File: src/rtl/ps2_key_decoder.sv
// PS/2 keyboard receiver: maps the four players' direction keys and the space bar to a 5-bit held-key code.
// Optional macro PS2_PARITY_CHECK_EN enables odd-parity checking of each received frame.
module ps2_key_decoder #(
  parameter int TIMEOUT_CYCLES = 50000
) (
  input  logic       CLOCK_50,
  input  logic       reset,
  input  logic       PS2_CLK,
  input  logic       PS2_DAT,
  output logic [4:0] KEY_PRESSED,
  output logic       key_strobe,
  output logic       frame_error
);

  localparam int CNT_W = $clog2(TIMEOUT_CYCLES + 1);
  localparam logic [CNT_W-1:0] TIMEOUT_LAST = CNT_W'(TIMEOUT_CYCLES - 1);
  localparam logic [4:0] NO_KEY = 5'd31;

  typedef enum logic [1:0] {
    IDLE,
    DATA,
    PARITY,
    STOP
  } rxState_e;

  logic [1:0]       clkSync_q, datSync_q;
  logic             clkPrev_q;
  logic             ps2Fall, ps2Data;

  rxState_e         state_q, state_d;
  logic [2:0]       bitCnt_q, bitCnt_d;
  logic [7:0]       shift_q, shift_d;
  logic [CNT_W-1:0] idleCnt_q, idleCnt_d;
  logic             byteValid_q, byteValid_d;
  logic             frameErr_q, frameErr_d;
  logic             parityOk;

  logic [4:0]       key_q, key_d;
  logic             strobe_q, strobe_d;
  logic             ext_q, ext_d;
  logic             brk_q, brk_d;
  logic [4:0]       mappedCode;

  // Idle lines are high, so the synchronisers reset to 1 to avoid a false edge after reset.
  always_ff @(posedge CLOCK_50 or posedge reset) begin
    if (reset) begin
      clkSync_q <= 2'b11;
      datSync_q <= 2'b11;
      clkPrev_q <= 1'b1;
    end else begin
      clkSync_q <= {clkSync_q[0], PS2_CLK};
      datSync_q <= {datSync_q[0], PS2_DAT};
      clkPrev_q <= clkSync_q[1];
    end
  end

  assign ps2Fall = ~clkSync_q[1] & clkPrev_q;
  assign ps2Data = datSync_q[1];

`ifdef PS2_PARITY_CHECK_EN
  logic parity_q, parity_d;

  always_ff @(posedge CLOCK_50 or posedge reset) begin
    if (reset) parity_q <= 1'b0;
    else       parity_q <= parity_d;
  end

  always_comb begin
    parity_d = parity_q;
    if (ps2Fall && state_q == PARITY) parity_d = ps2Data;
  end

  assign parityOk = ^{shift_q, parity_q};
`else
  assign parityOk = 1'b1;
`endif

  always_ff @(posedge CLOCK_50 or posedge reset) begin
    if (reset) begin
      state_q     <= IDLE;
      bitCnt_q    <= '0;
      shift_q     <= '0;
      idleCnt_q   <= '0;
      byteValid_q <= 1'b0;
      frameErr_q  <= 1'b0;
    end else begin
      state_q     <= state_d;
      bitCnt_q    <= bitCnt_d;
      shift_q     <= shift_d;
      idleCnt_q   <= idleCnt_d;
      byteValid_q <= byteValid_d;
      frameErr_q  <= frameErr_d;
    end
  end

  always_comb begin
    state_d     = state_q;
    bitCnt_d    = bitCnt_q;
    shift_d     = shift_q;
    idleCnt_d   = idleCnt_q;
    byteValid_d = 1'b0;
    frameErr_d  = 1'b0;
    if (ps2Fall) begin
      idleCnt_d = '0;
      unique case (state_q)
        IDLE: begin
          if (!ps2Data) begin
            state_d  = DATA;
            bitCnt_d = '0;
          end
        end
        DATA: begin
          shift_d  = {ps2Data, shift_q[7:1]};
          bitCnt_d = bitCnt_q + 3'd1;
          if (bitCnt_q == 3'd7) state_d = PARITY;
        end
        PARITY: state_d = STOP;
        STOP: begin
          if (ps2Data && parityOk) byteValid_d = 1'b1;
          else                     frameErr_d  = 1'b1;
          state_d = IDLE;
        end
        default: state_d = IDLE;
      endcase
    end else if (state_q != IDLE) begin
      // A keyboard that stops clocking mid-frame must not wedge the receiver.
      if (idleCnt_q == TIMEOUT_LAST) begin
        state_d    = IDLE;
        idleCnt_d  = '0;
        frameErr_d = 1'b1;
      end else begin
        idleCnt_d = idleCnt_q + 1'b1;
      end
    end
  end

  // 75, 6B and 74 are both arrow keys (extended) and numpad keys (plain).
  function automatic logic [4:0] mapCode(input logic [7:0] b, input logic ext);
    logic [4:0] code;
    code = NO_KEY;
    if (ext) begin
      case (b)
        8'h75:   code = 5'd0;
        8'h72:   code = 5'd1;
        8'h6B:   code = 5'd2;
        8'h74:   code = 5'd3;
        default: code = NO_KEY;
      endcase
    end else begin
      case (b)
        8'h1D:   code = 5'd4;
        8'h1B:   code = 5'd5;
        8'h1C:   code = 5'd6;
        8'h23:   code = 5'd7;
        8'h43:   code = 5'd8;
        8'h42:   code = 5'd9;
        8'h3B:   code = 5'd10;
        8'h4B:   code = 5'd11;
        8'h75:   code = 5'd12;
        8'h73:   code = 5'd13;
        8'h6B:   code = 5'd14;
        8'h74:   code = 5'd15;
        8'h29:   code = 5'd16;
        default: code = NO_KEY;
      endcase
    end
    return code;
  endfunction

  assign mappedCode = mapCode(shift_q, ext_q);

  always_ff @(posedge CLOCK_50 or posedge reset) begin
    if (reset) begin
      key_q    <= NO_KEY;
      strobe_q <= 1'b0;
      ext_q    <= 1'b0;
      brk_q    <= 1'b0;
    end else begin
      key_q    <= key_d;
      strobe_q <= strobe_d;
      ext_q    <= ext_d;
      brk_q    <= brk_d;
    end
  end

  always_comb begin
    key_d    = key_q;
    strobe_d = 1'b0;
    ext_d    = ext_q;
    brk_d    = brk_q;
    if (frameErr_q) begin
      ext_d = 1'b0;
      brk_d = 1'b0;
    end else if (byteValid_q) begin
      case (shift_q)
        8'hE0: ext_d = 1'b1;
        8'hF0: brk_d = 1'b1;
        default: begin
          ext_d = 1'b0;
          brk_d = 1'b0;
          if (mappedCode != NO_KEY) begin
            if (brk_q) begin
              if (mappedCode == key_q) key_d = NO_KEY;
            end else if (mappedCode != key_q) begin
              key_d    = mappedCode;
              strobe_d = 1'b1;
            end
          end
        end
      endcase
    end
  end

  assign KEY_PRESSED = key_q;
  assign key_strobe  = strobe_q;
  assign frame_error = frameErr_q;

endmodule

File: config.mk
export PLATFORM = ihp-sg13g2
export DESIGN_NAME = ps2_key_decoder
export DESIGN_NICKNAME = d
export VERILOG_FILES = /design/src/rtl/ps2_key_decoder.sv
export SDC_FILE = /design/constraint.sdc
export NUM_CORES = 1
export LEC_CHECK = 0
export ABC_CLOCK_PERIOD_IN_PS = 2050
export BUFFER_PORTS_ARGS = -buffer_cell sg13g2_buf_2
export CORE_ASPECT_RATIO = 0.6
export CORE_MARGIN = 25
export CORE_UTILIZATION = 41
export CTS_BUF_LIST = sg13g2_buf_4
export CTS_CLUSTER_DIAMETER = 40
export CTS_CLUSTER_SIZE = 4
export DETAILED_ROUTE_END_ITERATION = 12
export PLACE_DENSITY = 0.64
export SYNTH_ARGS = -nofsm -noshare
export SYNTH_HDL_FRONTEND = slang
export SYNTH_SLANG_ARGS = --single-unit
File: constraint.sdc
create_clock -name CLOCK_50 -period 2.05 [get_ports CLOCK_50]
set_input_delay 0.1025 -clock CLOCK_50 [delete_from_list [all_inputs] [get_ports CLOCK_50]]
set_output_delay 0.1025 -clock CLOCK_50 [all_outputs]
set_load 0.05 [all_outputs]
; Word-level counts from Yosys, hierarchy flattened
; Cells that the tools add are included.
[totals]
inputBits = 4
register_bits = 44
output_inout_bits = 7
[classes]
n_eq_ne = 30
n_reduce_logical = 14
bitwise = 4
mux = 37
add_sub_neg = 2
[op_table]
columns = operator, n
row1 = $pmux 5 s13, 1
row2 = $eq 8x7->1 const B, 8
row3 = $mux 16, 3
row4 = $eq 8x5->1 const B, 3
row5 = $eq 8x6->1 const B, 3
row6 = $mux 5, 4
row7 = $pmux 5 s4, 1
row8 = $mux 1, 18
row9 = $add 16x1->16 const B, 1
row10 = $eq 16x16->1 const B, 1
row11 = $eq 8x8->1 const B, 2
row12 = $reduce_bool 2->1, 6
row13 = $mux 2, 5
row14 = $pmux 2 s4, 1
row15 = $ne 2x2->1 const B, 3
row16 = $ne 3x3->1 const B, 2
row17 = $pmux 3 s2, 1
row18 = $reduce_and 2->1, 3
row19 = $reduce_and 6->1, 1
row20 = $eq 5x5->1, 1
row21 = $ne 5x5->1, 1
row22 = $ne 5x5->1 const B, 1
row23 = $eq 2x2->1 const B, 2
row24 = $pmux 1 s2, 2
row25 = 11 further kinds, 13

; Depth between registers and ports, before layout
; Gate-level depths: netlist of run 1.
[depth]
ltp_word = 10
depth_mapped = 10

; Least setup slack after synthesis of run 1
; OpenSTA, ideal clock, no wires.
[synth_path]
path_kind = register to register
startpoint = register shift_q[6]
endpoint = register key_q[0], in the netlist KEY_PRESSED[0]
slack_ns = 0.369
arrival_time_ns = 1.565
setup_ns = 0.116
required_time_ns = 1.934
path_stages_with_launch = 10
period_less_slack_ns = 1.681
cell_sequence = dfrbpq_1 > buf_8 > nand3b_1 > or2_1 > o21ai_1 > mux2_1 > nor4_2 > nand4_1 > nor4_1 > or3_1
[synth_via]
elab_chain_len = 6
word_cells_on_any_way = 29
cone_classes = eq/ne: 20 / mux: 5 / bitwise: 1 / reduce/logical: 3
[synth_lines]
columns = element, line_no
row1 = from (decl), 32  ; logic [7:0] shift_q, shift_d;
row2 = from (signal assigned), 89  ; shift_q <= shift_d;
row3 = "$eq 8x6->1, or another cell as far along", 150  ; case (b)
row4 = $pmux 5 s13 / $pmux 5 s4 (equally long branches), "150, 142"
row5 = $mux 5, 141  ; if (ext) begin
row6 = $eq 5x5->1 / $ne 5x5->1 (equally long branches), "203, 204"
row7 = $ne 2x1->1 (no source line) / $reduce_bool 2->1 (equally long branches), n/a
row8 = $reduce_and 6->1 (no source line), n/a
row9 = to (signal assigned), 179  ; key_q <= key_d;
row10 = to (decl), 38  ; logic [4:0] key_q, key_d;
; Parallel ways exist; a longest one is shown, timed or not. The select of a mux whose other input is x is not followed.
; A chain may end at the register's enable or synchronous reset.

; Final worst setup path of run 1
[layout_path]
startpoint = register shift_q[0]
endpoint = register key_q[2], in the netlist KEY_PRESSED[2]
; The elaborated chain is that of the path after synthesis.

==> results of run 1 <==
-- power by group through the flow --
stage | clock, µW | combinational (µW) | sequential [µW]
after floorplan | 0 | 390 | 1390
after global placement | 0 | 450 | 1420
after detailed placement | 0 | 452 | 1420
after CTS | 375 | 458 | 1410
after global routing | 412 | 517 | 1420
final | 361 | 467 | 1410
-- layout by cell type (no fill, tap or decap), types with 8 or more instances in the layout --
cell	instances
inv_1	30
nand3_1	12
buf_1	21
nor4_1	14
and2_1	8
dfrbpq_1	44
buf_2	12
o21ai_1	26
nor2_1	36
nand2b_1	15
nand4_1	8
a21oi_1	22
nor3_1	11
a22oi_1	12
buf_4	10
nand2_1	24
-- sequential cells by signal (all words and copies together) (netlist names) --
register and flops:
shift_q 8, brk_q 1, clkPrev_q 1, clkSync_q 2, KEY_PRESSED 5, byteValid_q 1
datSync_q 2, state_q 2, frame_error 1, ext_q 1, bitCnt_q 3, key_strobe 1
idleCnt_q 16
-- worst max-delay path: stages, from the launching register on --
cell      delay (ns)
dfrbpq_1        0.22
buf_1           0.19
inv_1           0.15
nor3_1          0.19
a221oi_1        0.24
o21ai_1         0.09
a22oi_1         0.12
or4_1           0.29
nor4_1          0.14
or3_1           0.13
-- final timing paths --
kind	from	to	slack [ns]	cells after the start
worst max-delay path	shift_q[0]$_DFFE_PP0P_	KEY_PRESSED[2]$_DFFE_PP1P_	0.19	9
worst min-delay path	reset	idleCnt_q[8]$_DFFE_PP0P_	0.18	2
worst max register to register	shift_q[0]$_DFFE_PP0P_	KEY_PRESSED[2]$_DFFE_PP1P_	0.19	9
worst min register to register	datSync_q[0]$_DFF_PP1_	datSync_q[1]$_DFF_PP1_	0.20	0
max in group asynchronous	reset	ext_q$_DFFE_PP0P_	1.31	4
min in group CLOCK_50	datSync_q[0]$_DFF_PP1_	datSync_q[1]$_DFF_PP1_	0.20	0
-- logic make-up (layout without fill, tap and decap cells) --
logic type,Yosys count,in the layout,share of synthesized area (%)
DFF,44,44,43.8
buffers and inverters,39,75,5.38
and+or+nand+nor,171,171,33.5
xor gates and xnor gates,10,10,2.95
AOI/OAI and AO/OA,65,65,12.9
muxes,4,4,1.48
-- stage by stage --
stage | cell area [µm²] | cells | hold WS [ns]
2_1_floorplan | 4920 | 333 | 0.153
3_3_place_gp | 5060 | 353 | 0.186
3_5_place_dp | 5060 | 353 | 0.186
4_1_cts | 5240 | 368 | 0.193
5_1_grt | 5260 | 369 | 0.190
6_report | 5260 | 369 | 0.177
-- timing repair --
action | in CTS | in global routing
setup buffers | 0 | 1
setup endpoints to repair | 0 | 5
hold buffers | 2 | 0
endpoints found under the hold margin | 2 | 0
-- layout make-up --
class	count	area [µm²]
Multi-Input combinational cell	250	2500
Inverter	26	142
Clock inverter	4	21.8
Clock buffer	9	131
Sequential cell	44	2160
Timing Repair Buffer	36	308
Fill cell	728	6440
-- per-layer routing --
| metal | routed length (µm) | vias to the layer above | share of wire, % | track usage [%] |
|---|---|---|---|---|
| Metal4 | 137 | 2 | 1.6 | 0 |
| Metal1 | - | 1274 | - | - |
| Metal2 | 3860 | 1068 | 45 | 9.49 |
| Metal5 | 5 | - | 0.059 | 0 |
| Metal3 | 4520 | 45 | 53 | 8.99 |
==> metrics.md, run 1 <==
| Metric | Value |
|---|---|
| Status | `completed` |
| Seq pwr share | `63.0%` |
| Routed len/inst | `23.1 µm` |
| Cts repair resizes | `0` |
| Post-route DRC violation count | `0` |
| Worst setup SP type | `flop` |
| Core Region | `11700 µm²` |
| Via density | `6.47` |
| DRT iter0 DRCs | `133` |
| Final Hold Fails | `0` |
| Combinational fraction of design power | `20.9%` |
| Grt ovf | `0` |
| Die Width | `191 µm` |
| Fin crit period | `1.86 ns` |
| Cell with the most instances after synthesis | `dfrbpq_1` |
| Fin nets | `371` |
| Via count | `2389` |
| Kind of critical path | `reg -> reg` |
| Biggest area consumer among synthesized cells | `dfrbpq_1` |
| Setup ws final | `0.186 ns` |
| Largest net degree at the start of global routing | `9` |
| WL final | `8.52 mm` |
| Syn_nets | `337` |
| Pins over their slew limit | `0` |
| Total Power | `2240 µW` |
| Die height | `135 µm` |
| Worst-path clk slew | `0.05 ns` |
| Starting Density | `42.1%` |
| Hold Crit Class | `in -> async` |
| Clock Path Buffers | `2` |
| Pins over their fanout limit | `0` |
| First-pass GRT wire length | `14.0 mm` |
| Setup crit end kind | `flop` |
| Worst Path Arrival | `1.98 ns` |
| GR Util All Layers | `4.62%` |
| Post-synth top area share | `43.8%` |
| Max Cap Viol | `0` |
| CTS tree | `built` |
| Setup violators final | `0` |
| Final setup TNS | `0 ns` |
| Number of global-route vias before repair | `2447` |
| Largest cells by area after synthesis | `dfrbpq_1, nor2_1, o21ai_1` |
| Ant diodes | `0` |
| Fmax | `536 MHz` |
| Data required, critical path | `2.16 ns` |
| Top-level port count | `11` |
| Worst skew pair latency | `0.23 ns` |
| Initial antenna violation count | `0` |
| Tcrit/Tclk final | `90.9%` |
| Sequential share of the synthesized area | `43.8%` |
| Rows | `22` |
| Max-slew headroom at the worst pin | `79.7%` |
| Pwr dens | `426 nW/µm²` |
| Area grow syn2layout | `6.86%` |
| Worst vdd ir | `4450 µV` |
| DRT antenna net count | `0` |
| Synth cell types | `33` |
| Tap Count | `0` |
| Worst Path Max Fanout | `7` |
| Hpwl dp | `6.45 mm` |
| Share of cells above drive strength 1 | `7.59%` |
| Post-Syn Instances | `333` |
| P_int | `1680 µW` |
| H-tree depth | `3` |
| CTS Root Cell | `buf_4` |
| RSZ-0062 raised after global routing | `false` |
| Synth warn | `1` |
| Num CTS Buffers | `9` |
| Top FF cell, synth | `dfrbpq_1` |
| Synth cell count leaders | `dfrbpq_1, nor2_1, inv_1, o21ai_1, nand2_1` |
| Switching pwr | `560 µW` |
| Pleak | `0.419 µW` |
| Clk network pwr share | `16.2%` |
| Die ar. | `25800 µm²` |
| Post-Syn Area | `4920 µm²` |
| Port bufs | `10` |
| Core Util, Final | `45.0%` |
| Placement Setup Slack | `0.164 ns` |
| TritonRoute pass-1 iters | `4` |
| Sink Count | `44` |
| Fin Clk Skew | `0.00281 ns` |
| Switching Fraction | `25.0%` |
| Placer Congestion | `0.479` |
| Slew @ Worst Pin | `0.508 ns` |
| Number of synthesized register bits | `44` |
| Synthesized area per cell | `14.8 µm²` |
(Power assumes the default switching activity.)
==> inputs of run 2 (changes only) <==
- CORE_UTILIZATION: 41 -> 25
- CTS_CLUSTER_SIZE: 4 -> 5
- PLACE_DENSITY: 0.64 -> 0.45
==> metrics.md, run 2 (synthesized netlist as in run 1, its figures left out) <==
| Metric | Value |
|---|---|
| Status | `completed` |
| R2R depth | `11` |
| Initial antenna violation count | `0` |
| Worst setup SP type | `flop` |
| Grt ovf | `0` |
| GR Util All Layers | `3.49%` |
| First-pass GRT wire length | `15.3 mm` |
| Die Width | `231 µm` |
| Area grow syn2layout | `8.33%` |
| Data required, critical path | `2.17 ns` |
| Pwr dens | `419 nW/µm²` |
| Hold Crit Class | `reg -> reg` |
| Hold Path Sink | `clkSync_q[1]$_DFF_PP1_` |
| Die ar. | `36700 µm²` |
| Share of cells above drive strength 1 | `8.24%` |
| Final Hold Fails | `0` |
| Kind of critical path | `reg -> reg` |
| Core Util, Final | `27.9%` |
| Commonest non-fill, non-tap cell in the layout | `dfrbpq_1` |
| Metal3 wire length | `5.01 mm` |
| Min-delay src | `clkSync_q[0]$_DFF_PP1_` |
| Final setup TNS | `0 ns` |
| WL final | `9.39 mm` |
| Placer Congestion | `0.440` |
| Worst-path clk slew | `0.05 ns` |
| Core Region | `19100 µm²` |
| DRT iter0 DRCs | `120` |
| Fin crit period | `1.88 ns` |
| Number of global-route vias before repair | `2557` |
| Setup ws final | `0.169 ns` |
| DR top layer | `Metal4` |
| CTS Root Cell | `buf_4` |
| Placed cells | `356` |
| Die height | `159 µm` |
| Worst Path Max Fanout | `7` |
| RSZ-0062 raised after global routing | `false` |
| Worst vdd ir | `3060 µV` |
| R2R setup slack | `0.17 ns` |
| Starting Density | `25.8%` |
| Max Cap Viol | `0` |
| Fin nets | `378` |
| Tap Count | `0` |
| Pins over their slew limit | `0` |
| Most frequent cells in the layout | `dfrbpq_1, nor2_1, inv_1` |
| Setup violators final | `0` |
| Rows | `28` |
| Top-level port count | `11` |
| Port bufs | `10` |
| Post-route DRC violation count | `0` |
| Slew @ Worst Pin | `0.349 ns` |
| Setup crit end kind | `flop` |
| Via density | `6.53` |
| FF+latch area | `2160 µm²` |
| H-tree depth | `3` |
| Max-slew headroom at the worst pin | `86.1%` |
| Largest net degree at the start of global routing | `9` |
| Reg2Reg Launch Point | `shift_q[0]$_DFFE_PP0P_` |
| Routed len/inst | `25.0 µm` |
| Metal2 WL | `4.16 mm` |
| CTS tree | `built` |
| Number of flip-flops in the largest register | `16` |
| Reg2reg end | `KEY_PRESSED[2]$_DFFE_PP1P_` |
| Hpwl dp | `7.13 mm` |
| DRT antenna net count | `0` |
| Via count | `2454` |
| TritonRoute pass-1 iters | `4` |
| Fmax | `532 MHz` |
| Hold path cells | `0` |
| Sink Count | `44` |
| Clock Path Buffers | `2` |
| Worst skew pair latency | `0.23 ns` |
| Metal4 routed WL | `215 µm` |
| Num CTS Buffers | `9` |
| Fin Clk Skew | `0.00293 ns` |
| Worst Path Arrival | `2.00 ns` |
| Pins over their fanout limit | `0` |
| Pleak | `0.877 µW` |
| Worst hold slack | `0.197 ns` |
| Tcrit/Tclk final | `91.8%` |
| Final std cells w/o fill | `376` |
| Placement Setup Slack | `0.177 ns` |
| Ant diodes | `0` |
| Area of the multi-input gates | `2510 µm²` |
| Filler Cells Inserted | `1305` |
| Largest register by flop count | `idleCnt_q` |
run 2: through the flow:
stage | area [µm²] | total power, µW
2_1_floorplan | 4920 | 1780
3_3_place_gp | 5080 | 1880
3_5_place_dp | 5080 | 1870
4_1_cts | 5270 | 2250
5_1_grt | 5330 | 2360
6_report | 5330 | 2240
run 2: power by group:
part           internal, µW  switching, µW
registers              1310            100
logic                   192            262
clock network           167            199
run 2: worst max-delay path by stage:
stage	depth (start not counted)	end	start	slack [ns]
3_3_place_gp	9	KEY_PRESSED[1]$_DFFE_PP1P_	shift_q[4]$_DFFE_PP0P_	0.23
5_1_grt	9	KEY_PRESSED[2]$_DFFE_PP1P_	shift_q[1]$_DFFE_PP0P_	0.0008
2_1_floorplan	9	KEY_PRESSED[0]$_DFFE_PP1P_	shift_q[6]$_DFFE_PP0P_	0.37
6_report	11	KEY_PRESSED[2]$_DFFE_PP1P_	shift_q[0]$_DFFE_PP0P_	0.17
4_1_cts	10	KEY_PRESSED[1]$_DFFE_PP1P_	shift_q[5]$_DFFE_PP0P_	0.17
3_5_place_dp	10	KEY_PRESSED[2]$_DFFE_PP1P_	shift_q[5]$_DFFE_PP0P_	0.18
run 2: area by class of cell:
| cell class | instances | area share (%) |
|---|---|---|
| clock buffer | 9 | 2.45 |
| clock inverter | 4 | 0.408 |
| inverter | 26 | 2.65 |
| multi-input combinational | 250 | 47.1 |
| sequential | 44 | 40.4 |
| timing repair buffer | 43 | 6.94 |
run 2: repair_timing:
| item | in CTS | in global routing |
|---|---|---|
| hold buffers | 2 | 0 |
| setup buffers | 0 | 5 |
| hold endpoints to repair | 2 | 0 |
| resized for setup | 0 | 2 |
| endpoints found under the setup margin | 0 | 5 |
run 2: critical path, stage by stage, from the launching register on:
cell	delay (ns)
dfrbpq_1	0.25
buf_2	0.14
inv_1	0.10
a21oi_1	0.11
o21ai_1	0.19
buf_1	0.12
and4_1	0.11
o21ai_1	0.13
nand4_1	0.16
buf_1	0.16
nor4_1	0.17
or3_1	0.13
run 2: per-layer routing:
layer | global-route usage, % | up-vias
Metal5 | 0 | -
Metal2 | 6.95 | 1136
Metal1 | - | 1292
Metal4 | 0 | 0
Metal3 | 6.95 | 26
==> inputs of run 3 (changes only) <==
- CELL_PAD_IN_SITES_DETAIL_PLACEMENT: not set -> 1
- CELL_PAD_IN_SITES_GLOBAL_PLACEMENT: not set -> 1
- PLACE_DENSITY: 0.45 -> 0.52
==> metrics.md, run 3 (synthesized netlist as in run 1, its figures left out) <==
| Metric | Value |
|---|---|
| DRT iter0 DRCs | `110` |
| Setup crit end kind | `flop` |
| Final Hold Fails | `0` |
| Via count | `2465` |
| Setup violators final | `0` |
| Initial antenna violation count | `0` |
| Data required, critical path | `2.17 ns` |
| TritonRoute pass-1 iters | `4` |
| Via density | `6.45` |
| Core Region | `19100 µm²` |
| Area grow syn2layout | `8.96%` |
| Die Width | `231 µm` |
| Fin Clk Skew | `0.00447 ns` |
| Critical path cell sequence | `buf_1 > nand2b_1 > nor3_2 > o21ai_1 > buf_2 > buf_1 > and4_1 > o21ai_1 > nand4_1 > buf_1 > nor4_1 > or3_1` |
| Final Cell Area | `5360 µm²` |
| Commonest non-fill, non-tap cell in the layout | `dfrbpq_1` |
| Pins over their fanout limit | `0` |
| Die ar. | `36700 µm²` |
| Metal3 wire length | `5.69 mm` |
| Metal4 routed WL | `5 µm` |
| Kind of critical path | `reg -> reg` |
| CP peak stage delay | `0.25 ns` |
| Top-level port count | `11` |
| Worst vdd ir | `3320 µV` |
| Area post-placement | `5070 µm²` |
| Tcrit/Tclk final | `91.0%` |
| R2R setup slack | `0.18 ns` |
| CTS tree | `built` |
| H-tree depth | `3` |
| Rows | `28` |
| Final std cells w/o fill | `382` |
| Number of flip-flops in the largest register | `16` |
| Clock Path Buffers | `2` |
| DRT antenna net count | `0` |
| Metal2 WL | `4.58 mm` |
| Worst Path Arrival | `1.99 ns` |
| Number of global-route vias before repair | `2685` |
| Max Cap Viol | `0` |
| Most frequent cell on the critical path | `buf_1` |
| Largest register by flop count | `idleCnt_q` |
| FF+latch area | `2160 µm²` |
| First-pass GRT wire length | `16.7 mm` |
| Fin crit period | `1.87 ns` |
| Final setup TNS | `0 ns` |
| Hold Crit Class | `reg -> reg` |
| Die height | `159 µm` |
| Hpwl dp | `8.02 mm` |
| Slew @ Worst Pin | `0.416 ns` |
| WL final | `10.3 mm` |
| DR top layer | `Metal4` |
| Largest net degree at the start of global routing | `9` |
| Delay-heaviest family, CP | `simple AND/OR/NAND/NOR gates` |
| Tap Count | `0` |
| Port bufs | `10` |
| Starting Density | `25.8%` |
| Placer Congestion | `0.440` |
| Sink Count | `44` |
| Placement Setup Slack | `0.131 ns` |
| Routed len/inst | `26.9 µm` |
| CTS Root Cell | `buf_4` |
| Pins over their slew limit | `0` |
| Worst Path Max Fanout | `7` |
| Fin nets | `384` |
| Post-route DRC violation count | `0` |
| Worst-path clk slew | `0.05 ns` |
| Ant diodes | `0` |
| Filler Cells Inserted | `1447` |
| Fmax | `536 MHz` |
| Most frequent cells in the layout | `dfrbpq_1, nor2_1, buf_1` |
| Buf/Inv on CP | `4` |
| Num CTS Buffers | `9` |
| Crit path max-delay cell type | `dfrbpq_1` |
| Setup ws final | `0.185 ns` |
| Placed cells | `355` |
| Pleak | `0.835 µW` |
| Area of the multi-input gates | `2500 µm²` |
| GR Util All Layers | `3.85%` |
| Share of cells above drive strength 1 | `8.38%` |
| Worst setup SP type | `flop` |
| Grt ovf | `0` |
| Pwr dens | `420 nW/µm²` |
| Worst skew pair latency | `0.24 ns` |
| Status | `completed` |
| Max-slew headroom at the worst pin | `83.4%` |
run 3: metrics by stage:
step	power [µW]	hold WS (ns)	util [%]
floorplan	1780	0.153	-
global placement	1880	0.185	26.6
CTS	2270	0.201	27.5
global route	2370	0.206	28.1
detailed placement	1890	0.188	26.6
finish	2250	0.198	28.1
run 3: routing by layer:
metal   vias up  GRT usage (%)
Metal1     1303              -
Metal2     1156           7.40
Metal3        6           7.87
Metal4        0              0
Metal5        -              0
run 3: area by class of cell:
| class | instances | share of cell area, % |
|---|---|---|
| Clock buffer | 9 | 2.44 |
| Clock inverter | 4 | 0.406 |
| Inverter | 26 | 2.64 |
| Multi-Input combinational cell | 250 | 46.7 |
| Sequential cell | 44 | 40.2 |
| Timing Repair Buffer | 49 | 7.61 |
run 3: what timing repair did:
action	4_1_cts	5_1_grt
hold buffers	2	0
endpoints found under the hold margin	2	0
endpoints found under the setup margin	0	6
resized for setup	0	1
setup buffers	0	12
run 3: where the power goes:
part | internal (µW) | switching (µW)
clock | 167 | 202
sequential | 1310 | 100
combinational | 193 | 273
total | 1670 | 575
run 3: final timing paths:
kind | from | end | cells past startpoint
max | shift_q[5]$_DFFE_PP0P_ | KEY_PRESSED[3]$_DFFE_PP1P_ | 12
min | clkSync_q[0]$_DFF_PP1_ | clkSync_q[1]$_DFF_PP1_ | 0
max reg2reg | shift_q[5]$_DFFE_PP0P_ | KEY_PRESSED[3]$_DFFE_PP1P_ | 12
min reg2reg | clkSync_q[0]$_DFF_PP1_ | clkSync_q[1]$_DFF_PP1_ | 0
max in group asynchronous | reset | idleCnt_q[8]$_DFFE_PP0P_ | 4
min in group asynchronous | reset | idleCnt_q[2]$_DFFE_PP0P_ | 2
